`config.mk`:
```
export PLATFORM = asap7
export DESIGN_NAME = axicb_skid_pipeline
export DESIGN_NICKNAME = d
export VERILOG_FILES = /design/src/rtl/axicb_skid_pipeline.sv
export SDC_FILE = /design/constraint.sdc
export NUM_CORES = 1
export LEC_CHECK = 0
export BUFFER_PORTS_ARGS = -buffer_cell BUFx2_ASAP7_75t_R
export CORE_MARGIN = 1.5
export CORE_UTILIZATION = 58
export CORNER = BC
export DETAILED_ROUTE_END_ITERATION = 8
export PLACE_DENSITY = 0.85
export SLEW_MARGIN = 25
export SYNTH_ARGS = -nofsm -noshare
export SYNTH_HDL_FRONTEND = slang
export SYNTH_SLANG_ARGS = --single-unit
```
`constraint.sdc`:
```
# times in ps, capacitances in fF
create_clock -name aclk -period 272 [get_ports aclk]
set_input_delay 27.2 -clock aclk [delete_from_list [all_inputs] [get_ports aclk]]
set_output_delay 27.2 -clock aclk [all_outputs]
set_load 2 [all_outputs]
```
`src/rtl/axicb_skid_pipeline.sv`:
```
// Purpose: cascade of NB_PIPELINE valid/ready register stages for crossbar channels; MODE 0 = forward register, MODE 1 = skid buffer.
// Latency: NB_PIPELINE cycles from input accept to o_valid; NB_PIPELINE=0 is a combinational passthrough.
// Backpressure: MODE 0 i_ready is combinational from o_ready; MODE 1 i_ready comes from a flop. Optional macro AXICB_PIPE_PARITY_EN adds carried parity and sticky o_parity_err.
module axicb_skid_pipeline #(
    parameter  int DATA_BUS_W  = 8,
    parameter  int NB_PIPELINE = 1,
    parameter  int MODE        = 1,
    localparam int CAP         = NB_PIPELINE * (MODE + 1),
    localparam int CNT_W       = (CAP > 0) ? $clog2(CAP + 1) : 1
) (
    input  logic                  aclk,
    input  logic                  aresetn,
    input  logic                  srst,
    input  logic                  i_valid,
    output logic                  i_ready,
    input  logic [DATA_BUS_W-1:0] i_data,
    output logic                  o_valid,
    input  logic                  o_ready,
    output logic [DATA_BUS_W-1:0] o_data,
`ifdef AXICB_PIPE_PARITY_EN
    output logic                  o_parity_err,
`endif
    output logic [CNT_W-1:0]      o_count
);

`ifdef AXICB_PIPE_PARITY_EN
    localparam int PW = DATA_BUS_W + 1;
`else
    localparam int PW = DATA_BUS_W;
`endif

    // Handshake/payload at each stage boundary: index 0 is the pipeline input, NB_PIPELINE the output.
    logic [NB_PIPELINE:0] st_vld;
    logic [NB_PIPELINE:0] st_rdy;
    logic [PW-1:0]        st_dat [NB_PIPELINE+1];

    logic             in_acc;
    logic             out_take;
    logic [CNT_W-1:0] count_q;
    logic [CNT_W-1:0] count_d;

    assign st_vld[0] = i_valid;
    assign i_ready   = st_rdy[0];
`ifdef AXICB_PIPE_PARITY_EN
    assign st_dat[0] = {^i_data, i_data};
`else
    assign st_dat[0] = i_data;
`endif

    assign o_valid             = st_vld[NB_PIPELINE];
    assign o_data              = st_dat[NB_PIPELINE][DATA_BUS_W-1:0];
    assign st_rdy[NB_PIPELINE] = o_ready;

    for (genvar k = 0; k < NB_PIPELINE; k++) begin : g_stage
        if (MODE == 0) begin : g_fwd
            logic          vld_q;
            logic          vld_d;
            logic [PW-1:0] dat_q;
            logic [PW-1:0] dat_d;

            assign st_rdy[k]   = ~(vld_q & ~st_rdy[k+1]);
            assign st_vld[k+1] = vld_q;
            assign st_dat[k+1] = dat_q;

            // Refill whenever the slot is free or draining; data only changes on an accept.
            always_comb begin
                vld_d = vld_q;
                dat_d = dat_q;
                if (st_rdy[k]) begin
                    vld_d = st_vld[k];
                    if (st_vld[k]) begin
                        dat_d = st_dat[k];
                    end
                end
                if (srst) begin
                    vld_d = 1'b0;
                    dat_d = '0;
                end
            end

            // Stage register.
            always_ff @(posedge aclk or negedge aresetn) begin
                if (!aresetn) begin
                    vld_q <= 1'b0;
                    dat_q <= '0;
                end else begin
                    vld_q <= vld_d;
                    dat_q <= dat_d;
                end
            end
        end else begin : g_skid
            // Encoding chosen so bit0 = main valid and bit1 = skid valid, both straight from the flop.
            typedef enum logic [1:0] {
                ST_EMPTY = 2'b00,
                ST_BUSY  = 2'b01,
                ST_FULL  = 2'b11
            } state_t;

            state_t        state_q;
            state_t        state_d;
            logic [PW-1:0] main_dat_q;
            logic [PW-1:0] main_dat_d;
            logic [PW-1:0] skid_dat_q;
            logic [PW-1:0] skid_dat_d;
            logic          acc;
            logic          take;

            assign st_rdy[k]   = ~state_q[1];
            assign st_vld[k+1] = state_q[0];
            assign st_dat[k+1] = main_dat_q;
            assign acc         = st_vld[k] & ~state_q[1];
            assign take        = state_q[0] & st_rdy[k+1];

            // Next state: an accept during a stall parks the word in the skid register.
            always_comb begin
                state_d    = state_q;
                main_dat_d = main_dat_q;
                skid_dat_d = skid_dat_q;
                case (state_q)
                    ST_EMPTY: begin
                        if (acc) begin
                            state_d    = ST_BUSY;
                            main_dat_d = st_dat[k];
                        end
                    end
                    ST_BUSY: begin
                        if (acc && take) begin
                            main_dat_d = st_dat[k];
                        end else if (acc) begin
                            state_d    = ST_FULL;
                            skid_dat_d = st_dat[k];
                        end else if (take) begin
                            state_d = ST_EMPTY;
                        end
                    end
                    ST_FULL: begin
                        if (take) begin
                            state_d    = ST_BUSY;
                            main_dat_d = skid_dat_q;
                        end
                    end
                    default: state_d = ST_EMPTY;
                endcase
                if (srst) begin
                    state_d    = ST_EMPTY;
                    main_dat_d = '0;
                    skid_dat_d = '0;
                end
            end

            // State and data registers.
            always_ff @(posedge aclk or negedge aresetn) begin
                if (!aresetn) begin
                    state_q    <= ST_EMPTY;
                    main_dat_q <= '0;
                    skid_dat_q <= '0;
                end else begin
                    state_q    <= state_d;
                    main_dat_q <= main_dat_d;
                    skid_dat_q <= skid_dat_d;
                end
            end
        end
    end

    assign in_acc   = i_valid & i_ready;
    assign out_take = o_valid & o_ready;

    // Occupancy: +1 per accept, -1 per take; with no stages both always coincide so it stays 0.
    always_comb begin
        count_d = count_q;
        if (in_acc && !out_take) begin
            count_d = count_q + CNT_W'(1);
        end else if (!in_acc && out_take) begin
            count_d = count_q - CNT_W'(1);
        end
        if (srst) begin
            count_d = '0;
        end
    end

    // Occupancy register.
    always_ff @(posedge aclk or negedge aresetn) begin
        if (!aresetn) begin
            count_q <= '0;
        end else begin
            count_q <= count_d;
        end
    end

    assign o_count = count_q;

`ifdef AXICB_PIPE_PARITY_EN
    logic par_err_q;
    logic par_err_d;

    // Sticky flag: set after any take whose carried parity disagrees with the delivered data.
    always_comb begin
        par_err_d = par_err_q;
        if (out_take && (st_dat[NB_PIPELINE][DATA_BUS_W] != ^o_data)) begin
            par_err_d = 1'b1;
        end
        if (srst) begin
            par_err_d = 1'b0;
        end
    end

    // Parity error register.
    always_ff @(posedge aclk or negedge aresetn) begin
        if (!aresetn) begin
            par_err_q <= 1'b0;
        end else begin
            par_err_q <= par_err_d;
        end
    end

    assign o_parity_err = par_err_q;
`endif

endmodule

```
# == After elaboration in Yosys (flattened, before gate mapping) ==
# Cells that the tools add are included.
# totals
ff_bits,20
latch_bits,0
ramBits,0
romBits,0
elab_cells,48
n_memories,0
# op_classes
add_sub_neg,2
multipliers,0
div,0
n_lt_le_gt_ge,0
n_eq_ne,8
shift,0
mux,18
bitwise,3
n_reduce_logical,13
# ops
cell,count
two-way mux 8 bit,7
case mux 8 bit (3 select lines),1
two-way mux 2 bit,9
"!= test 3 bit, second input constant",4
AND reduction 4 bit,2
case mux 2 bit (3 select lines),1
"!= test 4 bit, second input constant",1
nonzero test 2 bit,2
nonzero test 4 bit,1
logical AND 1 bit,3
AND reduction 3 bit,1
nonzero test 3 bit,1
"adder 2 x 1 -> 2 bit, second input constant",1
AND 1 bit,2
"equality test 2 x 1 -> 1 bit, second input constant",1
"equality test 2 bit, second input constant",1
logical NOT 1 bit,2
logical NOT 2 bit,1
"!= test 2 bit, second input constant",1
"subtractor 2 x 1 -> 2 bit, second input constant",1
inverter 1 bit,1

# == Logic depth before layout (Yosys ltp) ==
# Gate-level depths: netlist of the first run.
# logic_depth
depth_word,7
depth_mapped,6
ltp_nobuf,4

# == Least setup slack after synthesis of the first run ==
# OpenSTA, ideal clock, no wires.
# synth_path
path_type,register to register
start,register g_stage[0].g_skid.state_q[1]
end,"register count_q[0], in the netlist o_count[0]"
setup_ps,14.7
t_arrival_ps,151.7
required_ps,257.3
slack_ps,105.6
stages_incl_launch_ff,5
synth_period_minus_slack_ps,166.4
path_cell_list,DFFASRHQNx1 NAND2x1 XNOR2x2 XNOR2x2 AND2x2
# synth_via
elab_chain_cells,5
elab_cells_between_ends,8
cone_classes,mux: 2; bitwise: 2; reduce/logical: 4
# synth_lines
item,line,source
"start, declared",99,state_t state_q;
"start signal, assigned",158,state_q <= state_d;
inverter 1 bit (*),108,assign st_rdy[k] = ~state_q[1];
AND 1 bit (*),166,assign in_acc = i_valid & i_ready;
logical AND 1 bit or logical NOT 1 bit (tied branches),"172, 174",
two-way mux 2 bit or logical AND 1 bit (tied branches),"172, 174",
two-way mux 2 bit or nonzero test 3 bit (tied branches),--,
"end signal, assigned",187,count_q <= count_d;
"end, declared",39,logic [CNT_W-1:0] count_q;
# Mark *: on every way between the ends. The rest lies on a longest branch, timed or not.
# A chain may end at the register's enable or synchronous reset.

# == Final worst setup path of the first run ==
# layout_path
start,register g_stage[0].g_skid.state_q[1]
end,"register g_stage[0].g_skid.main_dat_q[7], in the netlist o_data[7]"
# layout_via
elab_chain_cells,5
elab_cells_between_ends,13
cone_classes,eq/ne: 5; mux: 2; bitwise: 2; reduce/logical: 4
# layout_lines
item,line,source
inverter 1 bit,111,assign acc = st_vld[k] & ~state_q[1];
AND 1 bit,111,
logical AND 1 bit,127,if (acc && take) begin
!= test 3 bit (no line),--,
AND reduction 4 bit (no line),--,
"end signal, assigned",159,main_dat_q <= main_dat_d;
"end, declared",101,logic [PW-1:0] main_dat_q;
# Parallel ways exist; a longest one is shown, timed or not.

==> reports/qor.csv, run 1 <==
stage,metric,value,unit
worst_setup_path,Reg-to-Reg Start,g_stage[0].g_skid.state_q[1],
worst_setup_path,Reg-to-Reg End,o_data[7],
worst_setup_path,worst setup slack for register-to-register paths,93,ps
floorplan,floorplan row count,18,
clock_tree,total number of H-tree levels,1,
placement,Port Buf Inserts,24,
logic_synthesis,sequential element share of the synthesized area,49.48,%
logic_synthesis,xor/xnor share of the synthesized area,2.093,%
worst_setup_path,Worst Setup Start Kind,register,
clock_tree,post-cts resize count,0,
logic_synthesis,most area-hungry cell type in the Yosys netlist,DFFASRHQNx1_ASAP7_75t_R,
outcome,status,"finished, final reports clean",
logic_synthesis,share of the synthesized area in the top cell type,49.48,%
power_and_ir_drop,register share of total power,45.9,%
logic_synthesis,main combinational cell family by area after synthesis,compound AO/OA/AOI/OAI gates,
finish,# fillers,142,
global_routing,vias in the first global route,952,
power_and_ir_drop,combinational power share,28.6,%
worst_setup_path,endpoint kind of the worst setup timing path,register,
timing,number of endpoints with negative hold slack in the final report,0,
clock_tree,number of buffers inserted by post-CTS setup repair,0,
timing,minimum period implied by the final worst setup slack,179.0,ps
routing,via density per instance,5.583,
power_and_ir_drop,proportion of power drawn by the clock network,25.5,%
finish,Total Nets Final,159,
logic_synthesis,adder-cell area share of the yosys netlist,0,%
clock_tree,CTS tree,done,
routing,total M3 wirelength after detailed routing,125,um
worst_setup_path,worst-path maximum fanout,8,
logic_synthesis,post-synthesis compound-gate area fraction,24.83,%
finish,share of cells above drive strength 1,31.25,%
floorplan,Core Footprint,24.67,um2
logic_synthesis,post-synthesis cell type count,24,
routing,wire per inst,1.378,um
finish,highest-count cells in the layout ignoring fill and taps,"BUFx2_ASAP7_75t_R (28), INVx1_ASAP7_75t_R (21), DFFASRHQNx1_ASAP7_75t_R (20), TIEHIx1_ASAP7_75t_R (20), NAND2x1_ASAP7_75t_R (11)",
placement,GP Congestion,0.4972,
logic_synthesis,post-synthesis instance total,101,
clock_tree,cts bufs inserted,3,
floorplan,floorplan die width,8.140,um
logic_synthesis,leading cell types by total area after synthesis,"DFFASRHQNx1_ASAP7_75t_R (49%), OAI22x1_ASAP7_75t_R (7.6%), NAND2x1_ASAP7_75t_R (6.3%), AO32x1_ASAP7_75t_R (6.1%), INVx1_ASAP7_75t_R (6.0%)",
global_routing,Global Route Usage Sum,4.657,%
routing,M2 wire length,81,um
timing,period utilisation layout,65.81,%
worst_setup_path,crit path launch,g_stage[0].g_skid.state_q[1],
power_and_ir_drop,Switching Power,64.27,uW
routing,router iterations before antenna repair,2,
worst_setup_path,Register-to-Register Path Depth,4,
finish,post-route non-filler standard cell count,180,
routing,number of routed nets with antenna violations,0,
clock_tree,clock network latency to the later pin of the worst-skew pair,33,ps
routing,M4 Wirelength,26,um
worst_setup_path,category of the most critical setup path,register to register,
worst_setup_path,endpoint required time on the critical path,291,ps
routing,total number of vias,1005,
routing,drt total wl,248,um
clock_tree,Clock Sink Count,20,
power_and_ir_drop,internal power contribution,115.1,uW
clock_tree,root buffer cell,BUFx2_ASAP7_75t_R,
placement,Detail Placement HPWL,206.4,um
timing,transition time of the tightest slew-check pin,72.75,ps
floorplan,die extent in y,8.140,um
timing,normalized max-slew margin,77.27,%
routing,Residual DRC,0,
worst_setup_path,worst path arrival time,198,ps
power_and_ir_drop,net switching share of the total power,35.82,%
logic_synthesis,netlist area before placement,15.32,um2
timing,tightest hold margin,2.266,ps
clock_tree,clock transition at the registers of the reported paths,23,ps
timing,setup repair after global routing missed its margin,no,
routing,iteration-0 DRC count of the detailed router,37,
power_and_ir_drop,power per cell area,9583,nW/um2
timing,worst clock skew,2.312,ps
finish,area overhead of the layout relative to synthesis,22.17,%
worst_setup_path,timing endpoint of the critical path,o_data[7],
finish,diode count,0,
floorplan,total die area,66.26,um2
power_and_ir_drop,total power after layout,179.4,uW
logic_synthesis,Synth warnings,1,
floorplan,Boundary Pins,25,
clock_tree,cts-stage hold buffer count,1,
logic_synthesis,Post-Syn Area per Cell,0.1517,um2
power_and_ir_drop,Peak supply drop,4.333,mV
hold_path,hold_sp,srst,
timing,Finish-stage setup viols,0,
global_routing,largest net degree at the start of global routing,21,
floorplan,effective utilization at floorplan,62.12,%
timing,fin. max-slew vios,0,
logic_synthesis,total of flip-flops plus latches after synthesis,20,
global_routing,wire length of the first global-routing pass,412,um
hold_path,type of the worst min-delay path,primary input to register,
finish,"most common cell after layout, fill and taps aside",BUFx2_ASAP7_75t_R,
placement,total instance count after detailed placement,176,
global_routing,sum of overflow across all layers after global routing,0,
clock_tree,Longest Clk Path Bufs,2,
power_and_ir_drop,reported leakage power,0.007736,uW
timing,final sum of negative setup slack,0,ps
logic_synthesis,"post-synthesis share of cell area spent on and, or, nand and nor gates",13.42,%
timing,Fmax achieved,5586,MHz
finish,post-route core utilization,75.89,%
flow_run,number of maximum-capacitance constraint violations,0,
cells by family (layout without fill, tap and decap cells):
group	Yosys count	after routing
flops	20	20
compound gates	32	32
buf+inv	26	50
other cells	1	20
xor+xnor	2	2
simple gates	20	20
metal layers:
metal	vias up	track usage [%]	share of wire (%)
M1	405	-	-
M7	-	0	0
M3	61	9.310	50
M4	18	1.769	10
M5	0	2.294	5.6
M6	0	0	0
M2	521	9.437	33
flip-flops by register name, summed over array words and instances (netlist names):
| register | flops |
|---|---|
| g_stage.g_skid.skid_dat_q | 8 |
| g_stage.g_skid.state_q | 2 |
| o_count | 2 |
| o_data | 8 |
critical path, cell delays in order, from the launching register on:
cell and delay (ps):
DFFASRHQNx1_ASAP7_75t_R 62, AND2x4_ASAP7_75t_R 21, AO21x2_ASAP7_75t_R 22, AO21x1_ASAP7_75t_R 42
OAI22x1_ASAP7_75t_R 17
power groups by stage:
| stage | registers, uW | clock network [uW] | logic, uW |
|---|---|---|---|
| 6_report | 82.3 | 45.8 | 51.4 |
| 3_5_place_dp | 84.7 | 0 | 51.3 |
| 4_1_cts | 82.3 | 46.7 | 51.7 |
| 2_1_floorplan | 84.0 | 0 | 37.8 |
| 5_1_grt | 82.8 | 49.4 | 54.0 |
| 3_3_place_gp | 84.4 | 0 | 50.6 |
synth_stat cells:
master and number:
XNOR2x2_ASAP7_75t_R 2, AO21x2_ASAP7_75t_R 1, OR3x1_ASAP7_75t_R 2, TIEHIx1_ASAP7_75t_R 1
AND2x4_ASAP7_75t_R 1, INVx3_ASAP7_75t_R 1, NOR2x1_ASAP7_75t_R 1, AOI21x1_ASAP7_75t_R 2
AND4x2_ASAP7_75t_R 1, OR2x2_ASAP7_75t_R 1, AO21x1_ASAP7_75t_R 3, AOI211x1_ASAP7_75t_R 1
INVx1_ASAP7_75t_R 21, OAI22x1_ASAP7_75t_R 8, OAI21x1_ASAP7_75t_R 1, NAND2x1_ASAP7_75t_R 11
AO32x1_ASAP7_75t_R 8, OA21x2_ASAP7_75t_R 8, NAND3x2_ASAP7_75t_R 1, AND4x1_ASAP7_75t_R 1
BUFx6f_ASAP7_75t_R 3, AND2x2_ASAP7_75t_R 1, DFFASRHQNx1_ASAP7_75t_R 20, BUFx3_ASAP7_75t_R 1
through the flow:
stage	cell area (um2)	setup slack (ps)
after floorplan	16.15	105.6
after global placement	18.43	98.93
after detailed placement	18.43	96.38
after CTS	18.72	93.30
after global routing	18.72	88.32
final	18.72	92.99
worst min-delay path by stage:
stage	end	slack [ps]	cells past startpoint
floorplan	g_stage[0].g_skid.skid_dat_q[0]	10	0
global placement	g_stage[0].g_skid.state_q[1]	36	1
detailed placement	g_stage[0].g_skid.state_q[1]	36	1
CTS	o_count[1]	2	2
global route	g_stage[0].g_skid.state_q[0]	1	2
finish	o_count[1]	2	2
area by class of cell:
type	count	area, um2	area share, %
sequential	20	7.582	40.50
multi-input combinational	54	6.182	33.02
timing repair buffer	25	1.823	9.735
tap	36	1.050	5.607
inverter	22	0.9914	5.296
tie	20	0.8748	4.673
clock buffer	3	0.2187	1.168
Note: power is estimated with default switching activity, not from simulation.
==> run 2, diff against run 1 <==
Settings changed: CORE_UTILIZATION 58 to 49, PLACE_DENSITY 0.85 to 0.76.
Clock period 272 ps to 145 ps, I/O delays scaled along.
==> run 2 against run 1 <==
Effect of this change:
- the run now ends with negative setup slack unresolved
- die area is 11% higher
- worst setup slack got worse by 110 ps
- via count up 12%
- largest cell class unchanged
==> reports/qor.csv, run 2 (synthesized netlist as in run 1, its figures left out) <==
stage,metric,value,unit
outcome,status,finished with violations,
outcome,violated checks,negative setup slack,
finish,Total Nets Final,181,
worst_setup_path,endpoint kind of the worst setup timing path,register,
global_routing,Global Route Usage Sum,4.840,%
worst_setup_path,worst-path maximum fanout,8,
timing,transition time of the tightest slew-check pin,61.48,ps
routing,Max Used Layer,M5,
global_routing,vias in the first global route,1131,
worst_setup_path,worst path arrival time,180,ps
clock_tree,cts bufs inserted,3,
placement,Port Buf Inserts,24,
routing,M4 Wirelength,22,um
clock_tree,Longest Clk Path Bufs,2,
hold_path,hold_sp,i_data[7],
timing,normalized max-slew margin,80.79,%
worst_setup_path,category of the most critical setup path,register to register,
hold_path,Worst Hold End,g_stage[0].g_skid.skid_dat_q[7],
routing,total number of vias,1124,
floorplan,floorplan row count,20,
routing,iteration-0 DRC count of the detailed router,27,
timing,least setup slack across all paths after layout,-13.23,ps
placement,Detail Placement HPWL,218.7,um
floorplan,total die area,73.82,um2
power_and_ir_drop,combinational power share,31.8,%
timing,fin. max-slew vios,0,
flow_run,number of maximum-capacitance constraint violations,0,
timing,number of endpoints with negative hold slack in the final report,0,
clock_tree,root buffer cell,BUFx2_ASAP7_75t_R,
routing,via density per instance,5.430,
timing,Finish-stage setup viols,19,
finish,diode count,0,
placement,total instance count after detailed placement,188,
finish,# fillers,146,
power_and_ir_drop,Switching Power,136.9,uW
global_routing,largest net degree at the start of global routing,21,
clock_tree,clock transition at the registers of the reported paths,28,ps
power_and_ir_drop,internal power contribution,237.3,uW
floorplan,die extent in y,8.592,um
timing,period utilisation layout,109.1,%
worst_setup_path,worst setup slack for register-to-register paths,-13,ps
timing,minimum period implied by the final worst setup slack,158.2,ps
placement,GP Congestion,0.4735,
floorplan,Core Footprint,30.03,um2
routing,total M3 wirelength after detailed routing,144,um
routing,wire per inst,1.372,um
clock_tree,clock network latency to the later pin of the worst-skew pair,35,ps
timing,setup repair after global routing missed its margin,yes,
clock_tree,Clock Sink Count,20,
worst_setup_path,Reg-to-Reg Start,g_stage[0].g_skid.state_q[1],
routing,Residual DRC,0,
finish,highest-count cells in the layout ignoring fill and taps,"BUFx2_ASAP7_75t_R (38), INVx1_ASAP7_75t_R (21), DFFASRHQNx1_ASAP7_75t_R (20), TIEHIx1_ASAP7_75t_R (20), NAND2x1_ASAP7_75t_R (11)",
finish,"most common cell after layout, fill and taps aside",BUFx2_ASAP7_75t_R,
finish,post-route non-filler standard cell count,207,
finish,area overhead of the layout relative to synthesis,37.01,%
routing,drt total wl,284,um
timing,Fmax achieved,6320,MHz
power_and_ir_drop,proportion of power drawn by the clock network,27.0,%
timing,worst clock skew,3.445,ps
routing,M2 wire length,96,um
floorplan,Boundary Pins,25,
power_and_ir_drop,power per cell area,17820,nW/um2
power_and_ir_drop,net switching share of the total power,36.60,%
clock_tree,CTS tree,done,
routing,number of routed nets with antenna violations,0,
floorplan,effective utilization at floorplan,51.02,%
worst_setup_path,endpoint required time on the critical path,167,ps
finish,share of cells above drive strength 1,41.32,%
power_and_ir_drop,register share of total power,41.2,%
worst_setup_path,Register-to-Register Path Depth,5,
global_routing,sum of overflow across all layers after global routing,0,
routing,router iterations before antenna repair,2,
hold_path,Hold Path Stages,3,
worst_setup_path,Worst Setup Start Kind,register,
global_routing,wire length of the first global-routing pass,480,um
worst_setup_path,Reg-to-Reg End,o_data[6],
power_and_ir_drop,reported leakage power,0.009650,uW
finish,post-route core utilization,69.90,%
clock_tree,total number of H-tree levels,1,
power_and_ir_drop,Peak supply drop,9.345,mV
hold_path,type of the worst min-delay path,primary input to register,
floorplan,floorplan die width,8.592,um
[run 2: cell count changes in the layout (fill, tap and decap cells not counted)]
cell	previous run	this run
OR3x1_ASAP7_75t_R	2	1
BUFx2_ASAP7_75t_R	28	38
BUFx3_ASAP7_75t_R	0	7
BUFx6f_ASAP7_75t_R	0	5
OR3x2_ASAP7_75t_R	0	1
INVx3_ASAP7_75t_R	1	2
[run 2: area by class of cell]
type                    instances  area (um2)  share of cell area, %
flip-flops and latches         20       7.582                  36.11
multi-input cells              54       6.197                  29.51
tie cells                      20      0.8748                  4.167
inverters                      22      0.9914                  4.722
clock inverters                 1     0.07290                 0.3472
repair buffers                 47       3.893                  18.54
clock buffers                   3      0.2187                  1.042
well taps                      40       1.166                  5.556
[run 2: power by group through the flow]
stage	logic, uW	registers (uW)	clock network, uW
finish	119	154	101
global route	124	155	107
CTS	119	154	102
detailed placement	108	158	0
global placement	107	158	0
floorplan	70.7	158	0
[run 2: stage by stage]
stage | TNS [ps] | hold slack (ps) | setup slack [ps] | instance area (um2) | total power [uW]
after floorplan | -161.1 | -2.404 | -19.19 | 16.17 | 228.6
after global placement | -110.7 | 23.89 | -7.356 | 19.44 | 265.0
after detailed placement | -143.5 | 24.42 | -10.11 | 19.44 | 266.9
after CTS | -171.1 | 1.800 | -12.50 | 20.92 | 374.7
after global routing | -247.2 | 0.1618 | -16.70 | 21.00 | 386.1
final | -192.7 | 1.315 | -13.23 | 21.00 | 374.2
[run 2: how the worst max path moves through the flow]
| stage | from | to | cells past startpoint |
|---|---|---|---|
| floorplan | g_stage[0].g_skid.state_q[1] | o_count[0] | 4 |
| global placement | g_stage[0].g_skid.state_q[1] | o_count[0] | 4 |
| detailed placement | g_stage[0].g_skid.state_q[1] | o_count[0] | 4 |
| CTS | g_stage[0].g_skid.state_q[1] | o_data[5] | 5 |
| global route | g_stage[0].g_skid.state_q[0] | o_valid | 4 |
| finish | g_stage[0].g_skid.state_q[1] | o_data[6] | 5 |
[run 2: worst max-delay path: stages (launching register included)]
cell and delay [ps]:
DFFASRHQNx1_ASAP7_75t_R 60, AND2x4_ASAP7_75t_R 21, AO21x2_ASAP7_75t_R 19, AO21x1_ASAP7_75t_R 18, BUFx6f_ASAP7_75t_R 17, OAI22x1_ASAP7_75t_R 9
[run 2: per-layer routing]
metal	vias up	GRT usage, %
M5	0	2.802
M2	594	9.316
M6	0	0
M3	59	9.755
M4	21	1.785
M1	450	-
M7	-	0
[run 2: timing repair]
item | CTS | global route
pin swaps | 12 | 10
setup buffers | 2 | 0
hold buffers | 12 | 1
resized for setup | 5 | 0
endpoints found under the setup margin | 20 | 21
hold endpoints to repair | 30 | 1
==> run 3, diff against run 2 <==
Settings changed: CTS_BUF_LIST set to BUFx16f_ASAP7_75t_R.
==> run 3 against run 2 <==
Effect of this change:
- the flow finishes with violations (negative hold slack, negative setup slack)
- worst setup slack gained 1.6 ps
- clock power grew to 2.7 times the previous value
- clock-buffer cell count is the same
- total power grew 46%
- clock skew shrank 1.5 ps
- core utilization grew 0.29 points
- combinational power shrank 4%
- sequential power is essentially flat
- routed wire length shrank 3.5%
- final area grew 0.42%
- sequential cell count is the same
- fmax grew 1.0%
- critical endpoint is now o_data[2]
- largest cell class unchanged
- highest routed layer unchanged
==> reports/qor.csv, run 3 (synthesized netlist as in run 1, its figures left out) <==
stage,metric,value,unit
outcome,status,finished with violations,
outcome,violated checks,"negative hold slack, negative setup slack",
global_routing,largest net degree at the start of global routing,21,
floorplan,floorplan die width,8.592,um
global_routing,Global Route Usage Sum,4.605,%
finish,diode count,0,
timing,number of endpoints with negative hold slack in the final report,2,
worst_setup_path,category of cells accounting for the largest share of critical-path delay,flip-flops,
placement,total cell area at the placement stage,19.44,um2
finish,area overhead of the layout relative to synthesis,37.58,%
placement,Detail Placement HPWL,218.7,um
routing,drt total wl,274,um
routing,number of routed nets with antenna violations,0,
clock_tree,total number of H-tree levels,1,
clock_tree,Clock Sink Count,20,
timing,least setup slack across all paths after layout,-11.61,ps
routing,Residual DRC,0,
finish,"most common cell after layout, fill and taps aside",BUFx2_ASAP7_75t_R,
placement,Port Buf Inserts,24,
floorplan,floorplan row count,20,
finish,post-route non-filler standard cell count,199,
routing,router iterations before antenna repair,2,
power_and_ir_drop,Peak supply drop,21.74,mV
power_and_ir_drop,reported leakage power,0.009962,uW
worst_setup_path,endpoint required time on the critical path,158,ps
clock_tree,Longest Clk Path Bufs,2,
finish,cell area after layout,21.08,um2
worst_setup_path,worst path arrival time,170,ps
finish,Total Nets Final,173,
routing,M4 Wirelength,19,um
floorplan,effective utilization at floorplan,51.02,%
routing,M2 wire length,94,um
worst_setup_path,critical path's slowest cell,DFFASRHQNx1_ASAP7_75t_R,
timing,minimum period implied by the final worst setup slack,156.6,ps
timing,Finish-stage setup viols,19,
worst_setup_path,category of the most critical setup path,register to register,
timing,fin. max-slew vios,0,
worst_setup_path,endpoint kind of the worst setup timing path,register,
timing,period utilisation layout,108.0,%
hold_path,type of the worst min-delay path,primary input to register,
power_and_ir_drop,power per cell area,25940,nW/um2
clock_tree,clock transition at the registers of the reported paths,10,ps
power_and_ir_drop,total power after layout,547.0,uW
worst_setup_path,Worst Setup Start Kind,register,
flow_run,number of maximum-capacitance constraint violations,0,
clock_tree,root buffer cell,BUFx16f_ASAP7_75t_R,
timing,transition time of the tightest slew-check pin,61.77,ps
worst_setup_path,buffering stage count on the worst path with inverters included,1,
finish,share of cells above drive strength 1,38.36,%
timing,worst clock skew,1.957,ps
floorplan,Boundary Pins,25,
clock_tree,CTS tree,done,
routing,iteration-0 DRC count of the detailed router,29,
routing,wire per inst,1.377,um
clock_tree,clock network latency to the later pin of the worst-skew pair,29,ps
global_routing,wire length of the first global-routing pass,458,um
global_routing,vias in the first global route,1077,
finish,highest-count cells in the layout ignoring fill and taps,"BUFx2_ASAP7_75t_R (28), INVx1_ASAP7_75t_R (21), DFFASRHQNx1_ASAP7_75t_R (20), TIEHIx1_ASAP7_75t_R (20), NAND2x1_ASAP7_75t_R (11)",
worst_setup_path,crit-path max cell delay,55,ps
floorplan,Core Footprint,30.03,um2
placement,GP Congestion,0.4735,
worst_setup_path,"Cell Chain, Critical Path",AND2x4 -> AO21x2 -> AO21x1 -> BUFx6f -> OAI22x1,
worst_setup_path,worst-path maximum fanout,8,
floorplan,die extent in y,8.592,um
placement,total instance count after detailed placement,188,
clock_tree,cts bufs inserted,3,
routing,via density per instance,5.477,
timing,normalized max-slew margin,80.70,%
floorplan,total die area,73.82,um2
finish,# fillers,139,
timing,Fmax achieved,6385,MHz
timing,tightest hold margin,-0.8645,ps
routing,total M3 wirelength after detailed routing,138,um
routing,total number of vias,1090,
global_routing,sum of overflow across all layers after global routing,0,
timing,setup repair after global routing missed its margin,yes,
run 3: cell types whose count changed in the layout (fill, tap and decap cells not counted):
cell	before	now
BUFx16f_ASAP7_75t_R	0	3
BUFx6f_ASAP7_75t_R	5	4
BUFx2_ASAP7_75t_R	38	28
run 3: layout make-up:
| class | instances | area, um2 | area share (%) |
|---|---|---|---|
| flip-flops and latches | 20 | 7.582 | 35.96 |
| multi-input cells | 54 | 6.197 | 29.39 |
| repair buffers | 39 | 3.237 | 15.35 |
| well taps | 40 | 1.166 | 5.532 |
| inverters | 22 | 0.9914 | 4.703 |
| clock buffers | 3 | 0.9623 | 4.564 |
| tie cells | 20 | 0.8748 | 4.149 |
| clock inverters | 1 | 0.07290 | 0.3458 |
run 3: power breakdown:
group          internal, uW  leakage [uW]  total, uW  switching (uW)
Clock                   192       0.00103        277            84.7
Sequential              145       0.00207        156            10.8
Combinational          57.7       0.00686        114            56.0
run 3: layer usage:
metal	GRT usage, %	part of all wire, %	vias up
M7	0	0	-
M5	2.802	7.7	0
M1	-	-	434
M6	0	0	0
M3	9.510	50	51
M2	8.588	34	586
M4	1.568	6.9	19
run 3: worst paths after layout:
path	from	end	slack, ps	cells after the start
setup / recovery	g_stage[0].g_skid.state_q[1]	o_data[2]	-12	5
hold / removal	i_data[7]	g_stage[0].g_skid.skid_dat_q[7]	-0.9	2
setup reg to reg	g_stage[0].g_skid.state_q[1]	o_data[2]	-12	5
hold reg to reg	o_data[3]	o_data[3]	37	1
max in group asynchronous	aresetn	g_stage[0].g_skid.state_q[0]	127	2
min in group asynchronous	aresetn	o_data[6]	6	2
run 3: stage by stage:
stage	setup slack, ps	hold slack (ps)	util, %	TNS, ps
after global routing	-14.49	0.6860	70.19	-194.1
after global placement	-7.356	23.89	64.71	-110.7
final	-11.61	-0.8645	70.19	-151.4
after floorplan	-19.19	-2.404	-	-161.1
after detailed placement	-10.11	24.42	64.71	-143.5
after CTS	-9.684	0.1703	69.47	-116.4
run 3: worst reg2reg max path, stage by stage (launching register included):
cell and delay [ps]:
DFFASRHQNx1_ASAP7_75t_R 55, AND2x4_ASAP7_75t_R 21, AO21x2_ASAP7_75t_R 19, AO21x1_ASAP7_75t_R 18, BUFx6f_ASAP7_75t_R 17, OAI22x1_ASAP7_75t_R 10
run 3: repair_timing:
action,in CTS,in global routing
hold buffers,2,3
gates resized for setup,3,0
setup buffers,2,0
setup endpoints to repair,19,19
endpoints found under the hold margin,22,3
pin swaps,14,10
